$ cat src/rtl/seg_scan_decoder.sv
// -----------------------------------------------------------------------------
// seg_scan_decoder
//
// Watches the AN/SEG lines of a two-digit multiplexed 7-segment display. Both
// buses are synchronised, then debounced: a pattern is captured once after it
// has been seen for STABLE_CYCLES consecutive samples. Captured patterns are
// decoded into digits. A units digit (AN=11111110) and a tens digit
// (AN=11111101) together form a frame. Each completed frame updates the
// outputs and produces a one-cycle VALID pulse.
//
// Optional feature: define SEGDEC_DASH_EN to accept SEG=1111110 as a dash.
// The dash has digit code 4'hA. Any frame that contains a dash reports
// VALUE=7'h7F. Without the macro, that pattern is undecodable like any other.
//
// Parameters
//   STABLE_CYCLES  identical consecutive samples needed for a capture (2..255)
// Ports
//   CLK100MHZ  in   system clock, rising edge
//   RST        in   asynchronous active-high reset
//   AN[7:0]    in   active-low digit enables of the observed display
//   SEG[6:0]   in   active-low segments, bit6=a .. bit0=g
//   DIG0[3:0]  out  units digit code of the last completed frame
//   DIG1[3:0]  out  tens digit code of the last completed frame
//   VALUE[6:0] out  DIG1*10+DIG0 of the last completed frame
//   VALID      out  one-cycle pulse per completed frame
//   ERR_CNT    out  saturating count of undecodable patterns
// -----------------------------------------------------------------------------
module seg_scan_decoder #(
    parameter int STABLE_CYCLES = 16
) (
    input  logic       CLK100MHZ,
    input  logic       RST,
    input  logic [7:0] AN,
    input  logic [6:0] SEG,
    output logic [3:0] DIG0,
    output logic [3:0] DIG1,
    output logic [6:0] VALUE,
    output logic       VALID,
    output logic [7:0] ERR_CNT
);

    localparam logic [7:0] CAPTURE_AT = 8'(STABLE_CYCLES - 1);

    typedef enum logic [1:0] {EMPTY, HAVE0, HAVE1} state_t;

    // Returns {decodable, digit_code}.
    function automatic logic [4:0] decode_seg(input logic [6:0] s);
        case (s)
            7'b0000001: decode_seg = 5'b1_0000;
            7'b1001111: decode_seg = 5'b1_0001;
            7'b0010010: decode_seg = 5'b1_0010;
            7'b0000110: decode_seg = 5'b1_0011;
            7'b1001100: decode_seg = 5'b1_0100;
            7'b0100100: decode_seg = 5'b1_0101;
            7'b0100000: decode_seg = 5'b1_0110;
            7'b0001111: decode_seg = 5'b1_0111;
            7'b0000000: decode_seg = 5'b1_1000;
            7'b0000100: decode_seg = 5'b1_1001;
`ifdef SEGDEC_DASH_EN
            7'b1111110: decode_seg = 5'b1_1010;
`endif
            default:    decode_seg = 5'b0_0000;
        endcase
    endfunction

    function automatic logic [6:0] frame_value(input logic [3:0] tens, input logic [3:0] units);
`ifdef SEGDEC_DASH_EN
        if (tens == 4'hA || units == 4'hA) begin
            return 7'h7F;
        end
`endif
        // Both digits are 0..9 here, so the result is at most 99 and fits in 7 bits.
        return 7'(tens) * 7'd10 + 7'(units);
    endfunction

    logic [7:0] an_meta_reg, an_sample_reg, an_prev_reg;
    logic [6:0] seg_meta_reg, seg_sample_reg, seg_prev_reg;
    logic [7:0] stable_cnt_reg, stable_cnt_next;
    state_t     state_reg, state_next;
    logic [3:0] units_reg, units_next, tens_reg, tens_next;
    logic [3:0] dig0_reg, dig0_next, dig1_reg, dig1_next;
    logic [6:0] value_reg, value_next;
    logic       valid_reg, valid_next;
    logic [7:0] err_reg, err_next;

    logic       capture, is_units, is_tens, dec_ok;
    logic [3:0] dec_code;

    always_ff @(posedge CLK100MHZ or posedge RST) begin
        if (RST) begin
            an_meta_reg    <= 8'hFF;
            an_sample_reg  <= 8'hFF;
            an_prev_reg    <= 8'hFF;
            seg_meta_reg   <= 7'h7F;
            seg_sample_reg <= 7'h7F;
            seg_prev_reg   <= 7'h7F;
            stable_cnt_reg <= 8'd0;
            state_reg      <= EMPTY;
            units_reg      <= 4'd0;
            tens_reg       <= 4'd0;
            dig0_reg       <= 4'd0;
            dig1_reg       <= 4'd0;
            value_reg      <= 7'd0;
            valid_reg      <= 1'b0;
            err_reg        <= 8'd0;
        end else begin
            an_meta_reg    <= AN;
            an_sample_reg  <= an_meta_reg;
            an_prev_reg    <= an_sample_reg;
            seg_meta_reg   <= SEG;
            seg_sample_reg <= seg_meta_reg;
            seg_prev_reg   <= seg_sample_reg;
            stable_cnt_reg <= stable_cnt_next;
            state_reg      <= state_next;
            units_reg      <= units_next;
            tens_reg       <= tens_next;
            dig0_reg       <= dig0_next;
            dig1_reg       <= dig1_next;
            value_reg      <= value_next;
            valid_reg      <= valid_next;
            err_reg        <= err_next;
        end
    end

    // The counter gives the number of consecutive equal sample pairs.
    // When it equals STABLE_CYCLES-1, the previous-sample register has held
    // the same value for STABLE_CYCLES samples. The counter then moves past
    // that value or saturates, so only one capture occurs per stable interval.
    always_comb begin
        stable_cnt_next = stable_cnt_reg;
        if (an_sample_reg != an_prev_reg || seg_sample_reg != seg_prev_reg) begin
            stable_cnt_next = 8'd0;
        end else if (stable_cnt_reg != 8'hFF) begin
            stable_cnt_next = stable_cnt_reg + 8'd1;
        end
    end

    assign capture            = (stable_cnt_reg == CAPTURE_AT);
    assign is_units           = (an_prev_reg == 8'hFE);
    assign is_tens            = (an_prev_reg == 8'hFD);
    assign {dec_ok, dec_code} = decode_seg(seg_prev_reg);

    always_comb begin
        state_next = state_reg;
        units_next = units_reg;
        tens_next  = tens_reg;
        dig0_next  = dig0_reg;
        dig1_next  = dig1_reg;
        value_next = value_reg;
        valid_next = 1'b0;
        err_next   = err_reg;
        if (capture && (is_units || is_tens)) begin
            if (!dec_ok) begin
                if (err_reg != 8'hFF) begin
                    err_next = err_reg + 8'd1;
                end
                state_next = EMPTY;
            end else if (is_units) begin
                if (state_reg == HAVE1) begin
                    dig0_next  = dec_code;
                    dig1_next  = tens_reg;
                    value_next = frame_value(tens_reg, dec_code);
                    valid_next = 1'b1;
                    state_next = EMPTY;
                end else begin
                    units_next = dec_code;
                    state_next = HAVE0;
                end
            end else begin
                if (state_reg == HAVE0) begin
                    dig0_next  = units_reg;
                    dig1_next  = dec_code;
                    value_next = frame_value(dec_code, units_reg);
                    valid_next = 1'b1;
                    state_next = EMPTY;
                end else begin
                    tens_next  = dec_code;
                    state_next = HAVE1;
                end
            end
        end
    end

    assign DIG0    = dig0_reg;
    assign DIG1    = dig1_reg;
    assign VALUE   = value_reg;
    assign VALID   = valid_reg;
    assign ERR_CNT = err_reg;

endmodule
$ cat config.mk
export PLATFORM = ihp-sg13g2
export DESIGN_NAME = seg_scan_decoder
export DESIGN_NICKNAME = d
export VERILOG_FILES = /design/src/rtl/seg_scan_decoder.sv
export SDC_FILE = /design/constraint.sdc
export NUM_CORES = 1
export LEC_CHECK = 0
export BUFFER_PORTS_ARGS = -buffer_cell sg13g2_buf_2
export CAP_MARGIN = 20
export CELL_PAD_IN_SITES_DETAIL_PLACEMENT = 1
export CELL_PAD_IN_SITES_GLOBAL_PLACEMENT = 2
export CORE_MARGIN = 22
export CORE_UTILIZATION = 41
export CTS_BUF_LIST = sg13g2_buf_8 sg13g2_buf_16
export DETAILED_ROUTE_END_ITERATION = 8
export GPL_ROUTABILITY_DRIVEN = 1
export GPL_TIMING_DRIVEN = 0
export PLACE_DENSITY = 0.83
export SLEW_MARGIN = 20
export SYNTH_ARGS = -nofsm -noshare
export SYNTH_HDL_FRONTEND = slang
export SYNTH_SLANG_ARGS = --single-unit
export TNS_END_PERCENT = 100
$ cat constraint.sdc
create_clock -name CLK100MHZ -period 2.3 [get_ports CLK100MHZ]
set_clock_uncertainty 0.2 [all_clocks]
set_input_delay 0.23 -clock CLK100MHZ [delete_from_list [all_inputs] [get_ports CLK100MHZ]]
set_output_delay 0.23 -clock CLK100MHZ [all_outputs]
set_load 0.02 [all_outputs]
==> run_results.csv, run 1 <==
group,metric,value,unit
drt,vias_per_cell,6.11,
pwr,power.density,406,nW/um^2
floorplan,tap_cells,0,
synthesis,synthCells,404,
place,io_buffers,40,
synthesis,seq_area_frac_synth,57.1,%
worst_setup_path,critical_path.cell_chain,"buf_8 > buf_2 > nand2b_1 > o21ai_1 > a221oi_1 > buf_4 > buf_2 > buf_4 > buf_2 > o21ai_1 > o21ai_1 > a221oi_1 > a221oi_1 > a22oi_1",
place,hpwl,10.6,mm
sta,period_needed,2190,ps
global_route,grt_max_degree,17,
cells_and_area,final_nets,540,
pwr,power,3.75,mW
floorplan,num_rows,35,
worst_setup_path,endpoint_kind,"flip-flop",
sta,max_freq,0.458,GHz
clock_tree,cts-root-buf,"buf_8",
clock_tree,cts-htree-levels,4,
global_route,grtUsageTotal,7.02,%
worst_setup_path,critPathMaxStageDelay,240,ps
synthesis,ys_ff_latch,86,
worst_hold_path,holdCritPathClass,"flip-flop to flip-flop",
clock_tree,cts_tree,"built",
floorplan,die_y,178,microns
sta,maxSlewHeadroom,88.0,%
global_route,grt_pass1_vias,3554,
drt,postRouteAntennaNets,0,
worst_setup_path,startpoint_type,"flip-flop",
floorplan,coreArea,17700,sq um
cells_and_area,layout-drive-gt1-share,15.6,%
sta,hold_viol,0,
clock_tree,clock_latency,300,ps
run_status,violations,"fanout limit",
pwr,leakage,545,nW
drt,drt-wirelength-per-cell,29.5,microns
cells_and_area,layout_common_cells,"86 x dfrbpq_1, 50 x buf_2, 44 x inv_1, 37 x o21ai_1, 35 x buf_1",
sta,slew_viol_final,0,
synthesis,yosysWarningCount,1,
global_route,grt_overflow,0,
sta,post-route-period-util,95.0,%
sta,rsz0062_at_grt,"no",
clock_tree,cts.path.max_buffers,2,
floorplan,dieArea,31700,sq um
cells_and_area,diodes,0,
run,drv_cap,0,
synthesis,synth_ff_type,"dfrbpq_1",
clock_tree,cts_inserted_buffers,17,
pwr,peakVddDrop,0.00335,V
clock_tree,clk_pin_slew,30,ps
floorplan,die_w,178,microns
worst_setup_path,critPathSlowestCell,"a221oi_1",
drt,via_count,3247,
synthesis,syn-cell-area,7370,sq um
synthesis,yosysUniqueCellTypes,34,
drt,finalWirelength,15.7,mm
floorplan,initial_core_util,41.6,%
worst_setup_path,crit_type,"flip-flop to flip-flop",
global_route,grt_pass1_wl,24.5,mm
global_route,antenna_found_initial,0,
cells_and_area,area_growth,25.6,%
sta,drv_fanout,1,
synthesis,synth_area_per_cell,18.3,sq um
worst_setup_path,critPathRequiredTime,2260,ps
worst_setup_path,crit_fanout,8,
sta,setup_viol,0,
run_status,outcome,"complete, but fails checks",
synthesis,syn-num-nets,421,
drt,firstDrtPassIters,4,
drt,drc,0,
drt,first_iter_violations,175,
place,gp_congestion,0.508,
cells_and_area,final_common_cell,"dfrbpq_1",
cells_and_area,fin_util,52.3,%
clock_tree,cts_sinks,86,
floorplan,io_pins,41,
sta,worstMarginPinSlew,300,ps
worst_setup_path,arrival,2150,ps
-- logic make-up after synthesis --
family,after synthesis,synth area share [%]
DFF,86,57.1
and+or+nand+nor,138,17.4
xor gates and xnor gates,39,7.68
buffers and inverters,58,6.03
muxes,7,1.72
AOI/OAI and AO/OA,76,10.1
-- final cells by class --
cell class	instances	area, sq um
Inverter	35	196
Fill cell	1137	8460
Clock buffer	17	749
Buffer	23	254
Multi-Input combinational cell	260	2720
Clock inverter	10	54.4
Timing Repair Buffer	100	1080
Sequential cell	86	4210
-- cell usage after synthesis (3+ instances only) --
cell | n | share of area [%]
a21o_1 | 6 | 1.0
a21oi_1 | 24 | 3.0
a221oi_1 | 4 | 0.79
a22oi_1 | 5 | 0.74
and2_1 | 10 | 1.2
and3_1 | 3 | 0.52
and4_1 | 6 | 1.2
buf_1 | 12 | 1.2
buf_2 | 3 | 0.37
buf_4 | 6 | 1.2
dfrbpq_1 | 86 | 57
inv_1 | 34 | 2.5
mux2_1 | 7 | 1.7
nand2_1 | 33 | 3.2
nand2b_1 | 9 | 1.1
nand3_1 | 7 | 0.86
nand3b_1 | 5 | 0.86
nand4_1 | 9 | 1.3
nor2_1 | 27 | 2.7
nor2b_1 | 6 | 0.74
nor3_1 | 7 | 0.86
nor4_1 | 6 | 0.89
o21ai_1 | 37 | 4.6
xnor2_1 | 16 | 3.1
xor2_1 | 23 | 4.5
-- final timing paths --
check | startpoint | to | slack, ps | cells after the start
max in group asynchronous | RST | seg_meta_reg[2]$_DFF_PP1_ | 820 | 6
min in group asynchronous | RST | state_reg[0]$_DFFE_PP0P_ | 250 | 4
worst max register to register | seg_prev_reg[1]$_DFF_PP1_ | VALUE[5]$_DFFE_PP0P_ | 110 | 14
worst min register to register | an_meta_reg[3]$_DFF_PP1_ | an_sample_reg[3]$_DFF_PP1_ | 1 | 0
worst max-delay path | seg_prev_reg[1]$_DFF_PP1_ | VALUE[5]$_DFFE_PP0P_ | 110 | 14
worst min-delay path | an_meta_reg[3]$_DFF_PP1_ | an_sample_reg[3]$_DFF_PP1_ | 1 | 0
-- worst max-delay path, delay by kind of cell, from the launching register on --
kind                   cells  cell delay [ps]
buffers and inverters      6              730
and+or+nand+nor            1               90
DFF                        1              210
AOI/OAI and AO/OA          7              820
-- routing by layer --
layer,GRT usage (%),wire (microns)
Metal2,19.4,9240
Metal4,0.116,128
Metal5,0,0
Metal3,9.76,6300
-- stage by stage --
stage / hold slack, ps / area, sq um / std cells / worst slack (ps) / setup TNS [ps]
after floorplan: -16.4 / 7370 / 404 / 174 / 0
after global placement: -16.1 / 7740 / 444 / -400 / -32880
after detailed placement: -15.0 / 7950 / 473 / -208 / -2000
after CTS: 1.05 / 9230 / 530 / 68.6 / 0
after global routing: 3.77 / 9260 / 531 / 9.25 / 0
final: 1.33 / 9260 / 531 / 114 / 0
-- what timing repair did --
| item | CTS | global route |
|---|---|---|
| pin swaps | 3 | 1 |
| hold buffers | 28 | 1 |
| gates resized for setup | 4 | 5 |
| setup endpoints to repair | 18 | 17 |
| hold endpoints to repair | 28 | 1 |
| setup buffers | 2 | 0 |
-- power by group --
group          switching, mW  total (mW)  internal (mW)
logic                 0.0608       0.128         0.0672
clock network          0.522        1.58           1.05
registers             0.0161        2.05           2.03
total                  0.599        3.75           3.15
No activity file was read; power rests on OpenSTA's default activity.
==> run 2, diff against run 1 <==
MAX_ROUTING_LAYER = Metal4   (was default)
REMOVE_ABC_BUFFERS = 1   (was default)
==> run 2 against run 1 <==
The run ends with hold timing, fanout limit unresolved. Sequential power about the same. Clock-buffer cell count unchanged. Combinational power down 11%. Setup slack better by 81 ps. Sequential share of layout area up 0.81 points. Non-clock buffer count down 8. Fmax up 3.9%. Design area down 1.7%. Global-route usage up 1.9 points. Die area unchanged. Final cell count down 1.5%. Critical path type unchanged. Largest cell class unchanged.
==> run_results.csv, run 2 (same netlist as run 1, synthesis figures left out) <==
group,metric,value,unit
worst_setup_path,timing.rr.start,"seg_prev_reg[1]$_DFF_PP1_",
drt,via_count,3129,
clock_tree,clock_latency,300,ps
worst_setup_path,critPathSlowestCell,"or3_2",
floorplan,dieArea,31700,sq um
sta,worstMarginPinSlew,492,ps
global_route,grt_overflow,0,
pwr,power,3.72,mW
global_route,grt_pass1_vias,3392,
run_status,violations,"hold timing, fanout limit",
worst_hold_path,hold_start,"an_meta_reg[7]$_DFF_PP1_",
worst_hold_path,holdCritPathClass,"flip-flop to flip-flop",
worst_setup_path,path_delay_family,"buffers and inverters",
floorplan,initial_core_util,41.6,%
drt,first_iter_violations,128,
sta,drv_fanout,1,
worst_setup_path,critPathMaxStageDelay,270,ps
global_route,antenna_found_initial,0,
floorplan,die_w,178,microns
worst_setup_path,reg2reg_depth,13,
worst_hold_path,min_to,"an_sample_reg[7]$_DFF_PP1_",
floorplan,io_pins,41,
worst_setup_path,crit_type,"flip-flop to flip-flop",
cells_and_area,area_growth,23.4,%
sta,maxSlewHeadroom,80.4,%
pwr,leakage,556,nW
drt,drc,0,
clock_tree,cts_tree,"built",
clock_tree,cts-htree-levels,4,
cells_and_area,layout-drive-gt1-share,14.5,%
cells_and_area,final_cells,523,
sta,hold_ws,-1.14,ps
clock_tree,clk_pin_slew,30,ps
drt,vias_per_cell,5.98,
place,dp_cells,461,
cells_and_area,diodes,0,
cells_and_area,seq_area,4210,sq um
place,hpwl,9.78,mm
sta,rsz0062_at_grt,"no",
drt,postRouteAntennaNets,0,
worst_setup_path,cpMostUsedCell,"buf_2",
worst_setup_path,crit_fanout,8,
cells_and_area,final_nets,532,
cells_and_area,multiInputGateArea,2720,sq um
sta,post-route-period-util,91.5,%
floorplan,tap_cells,0,
global_route,grt_max_degree,17,
worst_setup_path,startpoint_type,"flip-flop",
worst_setup_path,critical_path.cell_chain,"buf_2 > nand2b_1 > o21ai_1 > a221oi_1 > buf_2 > buf_2 > buf_1 > nand4_1 > buf_1 > or3_2 > inv_4 > nand3_1 > xnor2_1",
pwr,power.density,409,nW/um^2
cells_and_area,fillers,1134,
global_route,grt_pass1_wl,22.7,mm
cells_and_area,final_common_cell,"dfrbpq_1",
run_status,outcome,"complete, but fails checks",
clock_tree,cts_inserted_buffers,17,
floorplan,coreArea,17700,sq um
place,gp_congestion,0.626,
worst_hold_path,hold_depth,0,
clock_tree,cts-root-buf,"buf_8",
global_route,grtUsageTotal,8.94,%
worst_setup_path,critPathRequiredTime,2270,ps
worst_setup_path,worst-path-stages,13,
worst_setup_path,endpoint_kind,"flip-flop",
drt,finalWirelength,14.4,mm
run,drv_cap,0,
cells_and_area,fin_util,51.3,%
drt,firstDrtPassIters,4,
floorplan,num_rows,35,
clock_tree,cts_sinks,86,
floorplan,die_y,178,microns
sta,slew_viol_final,0,
worst_setup_path,arrival,2070,ps
cells_and_area,layout_common_cells,"86 x dfrbpq_1, 49 x buf_2, 44 x inv_1, 39 x buf_1, 37 x o21ai_1",
worst_setup_path,r2r_end,"ERR_CNT[6]$_DFFE_PP0P_",
clock_tree,cts.path.max_buffers,2,
drt,drt-wirelength-per-cell,27.5,microns
worst_setup_path,reg2reg_slack,200,ps
worst_setup_path,worst-path-buf-inv,6,
sta,period_needed,2100,ps
sta,hold_viol,1,
pwr,peakVddDrop,0.00312,V
sta,setup_viol,0,
place,io_buffers,40,
sta,max_freq,0.475,GHz
-- run 2: worst max-delay path by stage --
stage	start	endpoint	slack, ps
finish	seg_prev_reg[1]$_DFF_PP1_	ERR_CNT[6]$_DFFE_PP0P_	200
global route	seg_prev_reg[6]$_DFF_PP1_	VALUE[5]$_DFFE_PP0P_	50
CTS	seg_prev_reg[1]$_DFF_PP1_	ERR_CNT[2]$_DFFE_PP0P_	30
detailed placement	seg_prev_reg[1]$_DFF_PP1_	DIG0[3]$_DFFE_PP0P_	-430
global placement	seg_prev_reg[1]$_DFF_PP1_	VALUE[4]$_DFFE_PP0P_	-1170
floorplan	an_prev_reg[2]$_DFF_PP1_	VALUE[4]$_DFFE_PP0P_	-290
-- run 2: repair_timing --
action,4_1_cts,5_1_grt
setup buffers,9,2
hold buffers,25,0
pin swaps,4,1
resized for setup,3,5
endpoints found under the setup margin,28,23
endpoints found under the hold margin,25,0
-- run 2: area by class of cell --
type / instances / area share [%]
inverters: 35 / 2.15
flip-flops and latches: 86 / 46.3
repair buffers: 115 / 12.8
clock inverters: 10 / 0.598
clock buffers: 17 / 8.24
multi-input cells: 260 / 29.9
-- run 2: power by group --
part	total, mW	switching (mW)	internal [mW]
Combinational	0.114	0.0553	0.0590
Sequential	2.05	0.0163	2.03
Clock	1.55	0.497	1.05
Total	3.72	0.569	3.15
-- run 2: metrics by stage --
step | area, sq um | TNS [ps] | setup WS [ps] | hold slack, ps
detailed placement | 7780 | -5770 | -431 | -15.2
CTS | 9070 | 0 | 28.2 | 3.45
global route | 9100 | 0 | 49.8 | 8.67
floorplan | 7130 | -2490 | -292 | -16.4
global placement | 7490 | -59210 | -1170 | -16.3
finish | 9100 | 0 | 196 | -1.14
-- run 2: metal layers --
metal   global-route usage [%]  vias to the layer above  share of wire (%)  wire length [microns]
Metal2                    17.6                     1428                 59                   8410
Metal3                    9.02                       51                 39                   5590
Metal5                       -                        -                  0                      0
Metal1                       -                     1650                  -                      -
Metal4                   0.203                        0                2.5                    359
==> run 3, diff against run 2 <==
SETUP_SLACK_MARGIN = 0.3   (was default)
TNS_END_PERCENT = 1   (was 100)
==> run 3 against run 2 <==
The run still ends with hold timing, fanout limit unresolved. Die area unchanged. Fmax increased by 7.0%. Sequential cell count unchanged. Sequential share of layout area decreased by 0.95 points. Clock power about the same. Final cell count increased by 1.7%. Global-route usage decreased by 0.070 points. Routed wire length increased by 1.4%. Largest power group unchanged.
==> run_results.csv, run 3 (same netlist as run 1, synthesis figures left out) <==
group,metric,value,unit
pwr,peakVddDrop,0.00309,V
pwr,p_int,3.16,mW
clock_tree,clock_latency,300,ps
pwr,power,3.73,mW
sta,worstMarginPinSlew,502,ps
drt,via_count,3176,
floorplan,initial_core_util,41.6,%
drt,vias_per_cell,5.97,
pwr,sequentialPowerShare,55.0,%
cells_and_area,area_growth,26.3,%
sta,drv_fanout,1,
place,gp_congestion,0.626,
clock_tree,cts_inserted_buffers,17,
floorplan,dieArea,31700,sq um
global_route,antenna_found_initial,0,
global_route,grt_pass1_vias,3413,
worst_setup_path,critPathRequiredTime,2270,ps
worst_setup_path,startpoint_type,"flip-flop",
worst_setup_path,arrival,1930,ps
sta,hold_ws,-1.63,ps
cells_and_area,diodes,0,
clock_tree,cts-htree-levels,4,
floorplan,die_y,178,microns
cells_and_area,seq_area,4220,sq um
global_route,grt_overflow,0,
worst_setup_path,reg2reg_depth,13,
worst_setup_path,critPathMaxStageDelay,250,ps
drt,firstDrtPassIters,4,
worst_hold_path,hold_depth,0,
clock_tree,cts_tree,"built",
place,io_buffers,40,
pwr,p_comb_share,3.4,%
clock_tree,cts.path.max_buffers,2,
sta,post-route-period-util,85.5,%
cells_and_area,fin_util,52.6,%
clock_tree,cts_sinks,86,
place,hpwl,9.78,mm
sta,max_freq,0.508,GHz
worst_setup_path,crit_type,"flip-flop to flip-flop",
pwr,leakage,546,nW
floorplan,num_rows,35,
sta,hold_viol,1,
clock_tree,cts-root-buf,"buf_8",
worst_setup_path,cpMostUsedCell,"buf_8",
sta,postLayoutSetupSlackWorst,333,ps
drt,drt-wirelength-per-cell,27.4,microns
floorplan,io_pins,41,
drt,drc,0,
sta,setup_viol,0,
worst_setup_path,critPathSlowestCell,"or3_2",
global_route,grt_pass1_wl,22.6,mm
run,drv_cap,0,
worst_setup_path,endpoint_kind,"flip-flop",
pwr,clkPwrFrac,41.6,%
cells_and_area,final_common_cell,"dfrbpq_1",
global_route,grtUsageTotal,8.87,%
sta,maxSlewHeadroom,80.0,%
worst_setup_path,critical_path.cell_chain,"buf_8 > nand2b_1 > o21ai_1 > a221oi_1 > buf_2 > buf_8 > buf_8 > nand4_1 > buf_2 > or3_2 > inv_4 > nand3_1 > xnor2_1",
worst_hold_path,holdCritPathClass,"flip-flop to flip-flop",
pwr,power.density,401,nW/um^2
sta,rsz0062_at_grt,"yes",
floorplan,tap_cells,0,
sta,period_needed,1970,ps
drt,postRouteAntennaNets,0,
pwr,switching_share,15.4,%
place,dpl_worst_slack,-431,ps
cells_and_area,layout_common_cells,"80 x dfrbpq_1, 45 x buf_2, 44 x inv_1, 41 x buf_1, 37 x o21ai_1",
run_status,violations,"hold timing, fanout limit",
floorplan,coreArea,17700,sq um
floorplan,die_w,178,microns
run_status,outcome,"complete, but fails checks",
drt,finalWirelength,14.6,mm
cells_and_area,multiInputGateArea,2740,sq um
cells_and_area,layout-drive-gt1-share,17.3,%
worst_setup_path,crit_fanout,6,
clock_tree,clk_pin_slew,30,ps
sta,slew_viol_final,0,
global_route,grt_max_degree,17,
cells_and_area,fillers,1128,
cells_and_area,final_nets,541,
pwr,p_sw,573,uW
drt,first_iter_violations,137,
[run 3: per-layer routing]
layer / GRT usage, % / share of wire, % / wire (microns) / up-vias
Metal2: 17.2 / 60 / 8670 / 1473
Metal5: - / 0 / 0 / -
Metal3: 9.13 / 39 / 5660 / 32
Metal1: - / - / - / 1671
Metal4: 0.218 / 1.5 / 225 / 0
[run 3: through the flow]
stage	cell area, sq um	std cells	setup TNS [ps]
6_report	9310	532	0
5_1_grt	9310	532	0
4_1_cts	9160	523	0
3_5_place_dp	7780	461	-5770
3_3_place_gp	7490	421	-59210
2_1_floorplan	7130	381	-2490
[run 3: area by class of cell]
type	count	share of cell area, %
Inverter	35	2.10
Clock buffer	17	8.05
Sequential cell	86	45.4
Timing Repair Buffer	124	14.5
Multi-Input combinational cell	260	29.4
Clock inverter	10	0.585
[run 3: path summary, 6_finish.rpt]
kind | from | endpoint | slack (ps)
min reg2reg | an_meta_reg[7]$_DFF_PP1_ | an_sample_reg[7]$_DFF_PP1_ | -2
min | an_meta_reg[7]$_DFF_PP1_ | an_sample_reg[7]$_DFF_PP1_ | -2
min in group asynchronous | RST | stable_cnt_reg[7]$_DFFE_PP0P_ | 220
max in group asynchronous | RST | seg_meta_reg[1]$_DFF_PP1_ | 1020
max | seg_prev_reg[1]$_DFF_PP1_ | ERR_CNT[6]$_DFFE_PP0P_ | 330
max reg2reg | seg_prev_reg[1]$_DFF_PP1_ | ERR_CNT[6]$_DFFE_PP0P_ | 330
[run 3: worst max-delay path, delay by kind of cell, from the launching register on]
family / cells / cell delay [ps]
buf+inv: 6 / 550
simple gates: 4 / 570
compound gates: 2 / 220
flops: 1 / 190
xor+xnor: 1 / 100
[run 3: timing repair]
action                     in CTS  in global routing
gates resized for setup        27                 13
hold buffers                   25                  0
setup buffers                  10                  9
hold endpoints to repair       25                  0
pin swaps                       6                  3
setup endpoints to repair      33                 30
[run 3: power groups by stage]
stage               Sequential, mW  Clock (mW)  Combinational, mW
finish                        2.05        1.55              0.125
global route                  2.06        1.64              0.136
CTS                           2.05        1.57              0.116
detailed placement            2.07           0             0.0859
global placement              2.08           0             0.0695
floorplan                     2.07           0             0.0501
